### src/rtl/counter_pkg.sv
// Shared encodings for counter_mod: terminal-behaviour modes and one-shot FSM states.
// Pure declarations: no logic, no latency, no flow control.
package counter_pkg;

  localparam logic [1:0] MODE_WRAP    = 2'b00;
  localparam logic [1:0] MODE_SAT     = 2'b01;
  localparam logic [1:0] MODE_ONESHOT = 2'b10;

  typedef enum logic {
    ST_RUN  = 1'b0,
    ST_DONE = 1'b1
  } state_t;

endpackage

### src/rtl/counter_prescaler.sv
// Enable divider: tick is high on every PRESCALE-th cycle with en_in high; combinational tick, phase state is registered.
// No backpressure; clr and rst (active-low) restart the phase from zero.
module counter_prescaler #(
  parameter int PRESCALE = 4
) (
  input  logic clk,
  input  logic rst,
  input  logic clr,
  input  logic en_in,
  output logic tick
);

  localparam int PW = (PRESCALE > 1) ? $clog2(PRESCALE) : 1;
  localparam logic [PW-1:0] LAST = PW'(PRESCALE - 1);

  logic [PW-1:0] phase;

  assign tick = en_in && (phase == LAST);

  always_ff @(posedge clk) begin
    if (!rst || clr) begin
      phase <= '0;
    end else if (en_in) begin
      phase <= (phase == LAST) ? '0 : phase + PW'(1);
    end
  end

endmodule

### src/rtl/counter_mod.sv
// Modulo-MOD up/down counter with load, wrap/saturate/one-shot terminal modes; 1-cycle step latency, no backpressure.
// Optional enable prescaler built only when COUNTER_MOD_PRESCALE_EN is defined.
module counter_mod
  import counter_pkg::*;
#(
  parameter int BITS     = 8,
  parameter int MOD      = 256,
  parameter int PRESCALE = 4
) (
  input  logic            clk,
  input  logic            rst,
  input  logic            cnt,
  input  logic            dir,
  input  logic [1:0]      mode,
  input  logic            load,
  input  logic [BITS-1:0] din,
  output logic [BITS-1:0] val,
  output logic            tc,
  output logic            ovf,
  output logic            done
);

  localparam logic [BITS-1:0] TOP     = BITS'(MOD - 1);
  localparam logic [BITS:0]   MOD_EXT = (BITS + 1)'(MOD);

  state_t          state;
  logic            en;
  logic [BITS-1:0] load_val;

`ifdef COUNTER_MOD_PRESCALE_EN
  counter_prescaler #(
    .PRESCALE (PRESCALE)
  ) u_prescaler (
    .clk   (clk),
    .rst   (rst),
    .clr   (load),
    .en_in (cnt),
    .tick  (en)
  );
`else
  assign en = cnt;
`endif

  // Widen by one bit so MOD == 2**BITS compares correctly and never clamps.
  assign load_val = ({1'b0, din} >= MOD_EXT) ? TOP : din;
  assign tc       = dir ? (val == TOP) : (val == '0);

  always_ff @(posedge clk) begin
    if (!rst) begin
      val   <= '0;
      ovf   <= 1'b0;
      done  <= 1'b0;
      state <= ST_RUN;
    end else if (load) begin
      val   <= load_val;
      ovf   <= 1'b0;
      done  <= 1'b0;
      state <= ST_RUN;
    end else begin
      ovf <= 1'b0;
      case (state)
        ST_RUN: begin
          if (en) begin
            if (!tc) begin
              val <= dir ? val + BITS'(1) : val - BITS'(1);
            end else begin
              case (mode)
                MODE_SAT: ;
                MODE_ONESHOT: begin
                  state <= ST_DONE;
                  done  <= 1'b1;
                  ovf   <= 1'b1;
                end
                default: begin
                  val <= dir ? '0 : TOP;
                  ovf <= 1'b1;
                end
              endcase
            end
          end
        end
        ST_DONE: begin
          // Frozen until load/reset, or until software switches away from one-shot.
          if (mode != MODE_ONESHOT) begin
            state <= ST_RUN;
            done  <= 1'b0;
          end
        end
        default: state <= ST_RUN;
      endcase
    end
  end

endmodule
### config.mk
export PLATFORM = ihp-sg13g2
export DESIGN_NAME = counter_mod
export DESIGN_NICKNAME = d
export VERILOG_FILES = /design/src/rtl/counter_pkg.sv /design/src/rtl/counter_prescaler.sv /design/src/rtl/counter_mod.sv
export SDC_FILE = /design/constraint.sdc
export NUM_CORES = 1
export LEC_CHECK = 0
export ABC_CLOCK_PERIOD_IN_PS = 1200
export BUFFER_PORTS_ARGS = -buffer_cell sg13g2_buf_4
export CORE_UTILIZATION = 37
export DETAILED_ROUTE_END_ITERATION = 6
export GPL_TIMING_DRIVEN = 1
export PLACE_DENSITY = 0.68
export SLEW_MARGIN = 25
export SYNTH_ARGS = -nofsm -noshare
export SYNTH_HDL_FRONTEND = slang
export SYNTH_SLANG_ARGS = --single-unit
export TNS_END_PERCENT = 100
### constraint.sdc
create_clock -name clk -period 1.2 [get_ports clk]
set_input_delay 0.06 -clock clk [delete_from_list [all_inputs] [get_ports clk]]
set_output_delay 0.06 -clock clk [all_outputs]
set_load 0.02 [all_outputs]
==> summary.txt, run 1 <==
Global routing
  • Antenna violations before repair: 0
  • Largest net degree at the start of global routing: 9
  • Gr usage total: 5.16%
  • Grt ovf: 0
  • First-pass GRT wire length: roughly 5.4 mm
  • Vias in the first global route: 901

CTS
  • Root Driver: buf_2
  • H-tree depth: 1
  • Clock latency on the worst-skew pair: 0.17 ns
  • CTS tree: done
  • Hold buffers post-CTS: 0
  • Worst-path clk slew: approximately 0.070 ns
  • Sink Count: 11
  • Number of buffers created by CTS: 3
  • CTS Buffer Depth: 2

Placement
  • Placed cells: about 150
  • DP HPWL: 2.80 mm
  • Port Buf Inserts: 25
  • Routability cong.: roughly 0.47
  • Dpl cell area: about 2000 µm²

Yosys
  • Synth Area per Inst: 14.9 µm²
  • Unique masters post-synth: 30
  • Yosys reg bits: 11
  • Syn Inst Count: 100
  • Sequential area share after synthesis: between 30% and 40%
  • Number of synthesis warnings: 1
  • Synth Cell Area: ~1500 µm²

Floorplanning
  • Initial Util: 39.1%
  • Die W: approximately 98 µm
  • Row cnt: 16
  • Die height: 98.4 µm
  • Boundary Pins: 26
  • Tap Count: 0
  • Area of the die: 9680 µm²
  • Core area: about 3800 µm²

Layout
  • Commonest cells after routing, fill and taps aside: buf_4 (24), buf_1 (17), o21ai_1 (11), tiehi (11), a21oi_1 (10)
  • Diodes inserted: 0
  • Layout cell share with drive strength beyond 1: 33.6%
  • Leading cell type in the layout, fill and taps excluded: buf_4
  • Fin cells: ~150
  • Area grow syn2layout: 43.2%
  • Post-layout net count: between 150 and 200
  • Final instance area: 2130 µm²

Worst hold path
  • Worst hold path endpoint: state$_SDFF_PP0_
  • Hold Path Class: in -> reg
  • Hold Path Depth: 2
  • Hold Crit Start: mode[0]

Power and ir drop
  • Peak supply drop: slightly above 7 mV
  • Tot Pwr: a little under 0.0009 W
  • Static leakage: ~120 nW
  • Power per cell area: 413 nW/µm²

STA
  • Final count of pins violating max slew: 0
  • Min Tclk post-route: around 1.1 ns
  • F_max: 0.878 GHz
  • Final Hold Violating Endpoints: 0
  • Final period util: between 90 and 100%
  • Max-fanout violation count: 0
  • Slew HR: about nine tenths
  • RSZ-0062 raised after global routing: yes
  • Post-Route Setup TNS: 0 ns
  • Endpoints failing setup: 0
  • Worst Skew: approximately 0.0055 ns
  • Worst-margin pin slew: around 0.22 ns
  • WHS: roughly 0.040 ns

Setup path
  • Worst Path Arrival: 1.20 ns
  • CP max stage cell: dfrbpq_2
  • Required @ worst endpoint: ~1.3 ns
  • Worst Path Buf+Inv: 0
  • Setup CP Type: reg -> reg
  • Reg-to-Reg End: val[6]$_SDFFE_PN0P_
  • Setup slack, reg-to-reg: around 0.061 ns
  • CP peak stage delay: about 0.24 ns
  • Reg2Reg Depth: 5
  • Cell Chain, Critical Path: and4_2, nand4_1, nand3_1, or4_1, and4_1
  • CP delay by family, top: simple AND/OR/NAND/NOR gates
  • RR Startpoint: val[0]$_SDFFE_PN0P_
  • CP startpoint kind: register
  • CP Max Fanout: 7
  • Crit. End Element: register

Route
  • Iteration-0 DRC Markers: approximately 180
  • Via-per-instance ratio: 6.17
  • DR pass1 iterations: 4
  • DRT antenna net count: 0
  • Drc violations: 0
  • Routed via count: about 940
  • Drt total wl: about 3.5 mm
  • WL per Instance: 23.2 µm

Run status
  • Status: finished, final reports clean

Run
  • Max-cap violation count: 0
-- where the power goes --
part	switching [W]	internal, W	total [W]
Clock	0.0000829	0.0000526	0.000136
Sequential	0.0000188	0.000522	0.000541
Combinational	0.000104	0.0000978	0.000202
Total	0.000206	0.000672	0.000878
-- worst register-to-register path: stages, from the launching register on --
cell and delay [ns]:
dfrbpq_2 0.24, and4_2 0.23, nand4_1 0.16, nand3_1 0.14, or4_1 0.12, and4_1 0.14
-- metal layers --
metal,routed length (µm),up-vias,GRT usage [%]
Metal3,1400,48,7.35
Metal2,1820,414,13.7
Metal5,0,-,0
Metal1,-,476,-
Metal4,297,0,0.415
-- metrics by stage --
| stage | util [%] | setup slack, ns |
|---|---|---|
| final | 56.0 | 0.0606 |
| after global routing | 56.0 | -0.0206 |
| after CTS | 53.2 | 0.0306 |
| after detailed placement | 52.0 | 0.0141 |
| after global placement | 52.0 | 0.0620 |
| after floorplan | - | -0.00386 |
-- cell usage after synthesis (all sizes together) --
| cell type | number | area share (%) |
|---|---|---|
| xnor2 | 4 | 3.9 |
| buf | 6 | 4.8 |
| inv | 5 | 1.8 |
| nand4 | 6 | 4.4 |
| o21ai | 11 | 6.7 |
| or2 | 1 | 0.73 |
| and2 | 1 | 0.61 |
| nor4 | 10 | 8.1 |
| nor2b | 1 | 0.61 |
| nor2 | 5 | 2.4 |
| mux2 | 1 | 1.3 |
| and4 | 3 | 3.1 |
| nand3 | 4 | 2.4 |
| or4 | 3 | 3.1 |
| nand2 | 2 | 0.98 |
| a21oi | 10 | 6.1 |
| nand2b | 1 | 0.61 |
| a22oi | 2 | 1.5 |
| and3 | 2 | 1.7 |
| nor3 | 3 | 1.8 |
| a21o | 2 | 1.7 |
| xor2 | 5 | 4.9 |
| dfrbpq | 11 | 36 |
| tiehi | 1 | 0.49 |
-- kinds of logic after synthesis --
family,share of synthesized area (%)
compound gates,16.0
xor+xnor,8.79
buf+inv,6.59
flops,36.3
mux,1.34
other cells,0.488
simple gates,30.5
-- worst max path at each step --
| stage | from | end | cells past startpoint | slack, ns |
|---|---|---|---|---|
| 2_1_floorplan | val[0]$_SDFFE_PN0P_ | val[6]$_SDFFE_PN0P_ | 7 | -0.004 |
| 3_3_place_gp | val[2]$_SDFFE_PN0P_ | val[6]$_SDFFE_PN0P_ | 5 | 0.06 |
| 3_5_place_dp | val[2]$_SDFFE_PN0P_ | val[6]$_SDFFE_PN0P_ | 5 | 0.01 |
| 4_1_cts | val[0]$_SDFFE_PN0P_ | tc | 4 | 0.03 |
| 5_1_grt | val[2]$_SDFFE_PN0P_ | val[1]$_SDFFE_PN0P_ | 5 | -0.02 |
| 6_report | val[0]$_SDFFE_PN0P_ | val[6]$_SDFFE_PN0P_ | 5 | 0.06 |
-- sequential cells by signal (all words and copies together) (netlist names) --
register,flops
done,1
state,1
ovf,1
val,8
-- timing repair --
action / 4_1_cts / 5_1_grt
resized for setup: 3 / 15
setup buffers: 0 / 3
endpoints found under the setup margin: 2 / 8
pin swaps: 0 / 10
endpoints found under the hold margin: 0 / 0
-- cell type report --
class	instances	area, µm²
inverter	5	27.2
multi-input combinational	77	924
timing repair buffer	44	513
clock buffer	3	27.2
fill	214	1670
clock inverter	1	5.44
tie	11	79.8
sequential	11	552
(Power assumes the default switching activity.)
==> inputs of run 2 (changes only) <==
ABC_CLOCK_PERIOD_IN_PS = 1300   (was 1200)
clock period = 1.3 ns   (was 1.2 ns; I/O delays follow)
==> summary.txt, run 2 (synthesis gave the netlist of run 1 again) <==
Run status
  • Status: finished, final reports clean

CTS
  • Number of buffers created by CTS: 3 (unchanged)
  • Root Driver: buf_2
  • Worst-path clk slew: 0.07 ns (about the same)
  • Hold buffers post-CTS: 0 (unchanged)
  • CTS Buffer Depth: 2 (unchanged)
  • CTS tree: done
  • Sink Count: 11 (unchanged)
  • Clock latency on the worst-skew pair: 0.17 ns (about the same)
  • H-tree depth: 1 (unchanged)

Layout
  • Layout cell share with drive strength beyond 1: 24.6% (-8.9 points)
  • Max FFs per register: 8 (unchanged)
  • Area grow syn2layout: 32.6%
  • Post-layout net count: 158 (-6.0%)
  • Diodes inserted: 0 (unchanged)
  • Most flops, register: val
  • Commonest cells after routing, fill and taps aside: buf_4 (25), o21ai_1 (11), dfrbpq_1 (11), tiehi (11), a21oi_1 (10)
  • Fill count: 226 (+5.6%)
  • Final core occ: 51.8% (-4.2 points)
  • Leading cell type in the layout, fill and taps excluded: buf_4

Setup path
  • CP startpoint kind: register
  • Setup CP Type: reg -> reg
  • Required @ worst endpoint: 1.36 ns (+0.10 ns)
  • Worst Path Arrival: 1.30 ns (+0.10 ns)
  • CP max stage cell: nor4_2
  • Cell Chain, Critical Path: nor4_2, nand4_1, nand3_1, or4_1, and4_1
  • CP Max Fanout: 8 (+1)
  • CP peak stage delay: 0.28 ns (+0.04 ns)
  • Crit. End Element: register

STA
  • Worst Skew: 0.00538 ns (-0.0000957 ns)
  • WHS: 0.0432 ns (+0.00351 ns)
  • Final count of pins violating max slew: 0 (unchanged)
  • Min Tclk post-route: 1.24 ns (+0.0984 ns)
  • Slew HR: 89.7% (-1.7 points)
  • Post-Route Setup TNS: 0 ns (unchanged)
  • Endpoints failing setup: 0 (unchanged)
  • Final period util: 95.2% (+0.26 points)
  • Max-fanout violation count: 0 (unchanged)
  • Final Hold Violating Endpoints: 0 (unchanged)
  • F_max: 0.808 GHz (-7.9%)
  • Worst-margin pin slew: 0.259 ns (+0.0419 ns)

Floorplanning
  • Die height: 98.4 µm (unchanged)
  • Area of the die: 9680 µm² (unchanged)
  • Row cnt: 16 (unchanged)
  • Die W: 98.4 µm (unchanged)
  • Boundary Pins: 26 (unchanged)
  • Core area: 3800 µm² (unchanged)
  • Tap Count: 0 (unchanged)
  • Initial Util: 39.1% (unchanged)

Global routing
  • Largest net degree at the start of global routing: 9 (unchanged)
  • Antenna violations before repair: 0 (unchanged)
  • Vias in the first global route: 790 (-12%)
  • Gr usage total: 4.57% (-0.59 points)
  • Grt ovf: 0 (unchanged)
  • First-pass GRT wire length: 4.75 mm (-12%)

Route
  • Via-per-instance ratio: 5.71 (-7.5%)
  • DR pass1 iterations: 4 (unchanged)
  • Routed via count: 811 (-14%)
  • DRT antenna net count: 0 (unchanged)
  • Iteration-0 DRC Markers: 90 (-51%)
  • WL per Instance: 21.8 µm (-6.0%)
  • Drc violations: 0 (unchanged)
  • Drt total wl: 3.09 mm (-12%)

Run
  • Max-cap violation count: 0 (unchanged)

Power and ir drop
  • Static leakage: 124 nW (+7.1%)
  • Peak supply drop: 2.40 mV (-66%)
  • Power per cell area: 399 nW/µm² (-3.3%)

Placement
  • DP HPWL: 2.50 mm (-11%)
  • Routability cong.: 0.482 (+1.6%)
  • Port Buf Inserts: 25 (unchanged)

Worst hold path
  • Hold Path Class: in -> reg
run 2: changes by cell type in the layout (fill, tap and decap cells not counted), sizes merged:
| cell | delta |
|---|---|
| buf | -10 |
run 2: power by group:
part           total [W]  switching, W  internal (W)
clock network   0.000127     0.0000785     0.0000487
logic           0.000163     0.0000816     0.0000818
registers       0.000496     0.0000197      0.000476
run 2: final timing paths:
check	start	end	slack (ns)	cells past startpoint
worst max-delay path	val[1]$_SDFFE_PN0P_	val[6]$_SDFFE_PN0P_	0.06	5
worst min-delay path	mode[0]	state$_SDFF_PP0_	0.04	2
worst max register to register	val[1]$_SDFFE_PN0P_	val[6]$_SDFFE_PN0P_	0.06	5
worst min register to register	state$_SDFF_PP0_	state$_SDFF_PP0_	0.32	2
run 2: per-layer routing:
metal | vias to the layer above | GRT usage, % | wire length [µm]
Metal1 | 455 | - | -
Metal2 | 331 | 12.2 | 1710
Metal3 | 25 | 6.58 | 1250
Metal4 | 0 | 0.207 | 131
Metal5 | - | 0 | 0
run 2: worst max-delay path: cells and delay by family, from the launching register on:
kind             cells  cell delay, ns
DFF                  1            0.26
and+or+nand+nor      5            0.86
run 2: area by class of cell:
cell class	instances	area, µm²	share of cell area, %
multi-input combinational	77	864	43.8
sequential	11	539	27.3
timing repair buffer	34	428	21.7
tie	11	79.8	4.05
clock buffer	3	27.2	1.38
inverter	5	27.2	1.38
clock inverter	1	5.44	0.276
run 2: per-stage QoR:
stage | instances | total power (W) | area [µm²] | setup slack [ns]
4_1_cts | 141 | 0.000790 | 1940 | 0.0103
6_report | 142 | 0.000786 | 1970 | 0.0623
3_3_place_gp | 137 | 0.000663 | 1910 | 0.102
5_1_grt | 142 | 0.000820 | 1970 | -0.0243
3_5_place_dp | 137 | 0.000666 | 1910 | 0.0407
2_1_floorplan | 110 | 0.000600 | 1560 | 0.0923
run 2: repair_timing:
action	4_1_cts	5_1_grt
setup buffers	0	1
resized for setup	0	2
setup endpoints to repair	0	3
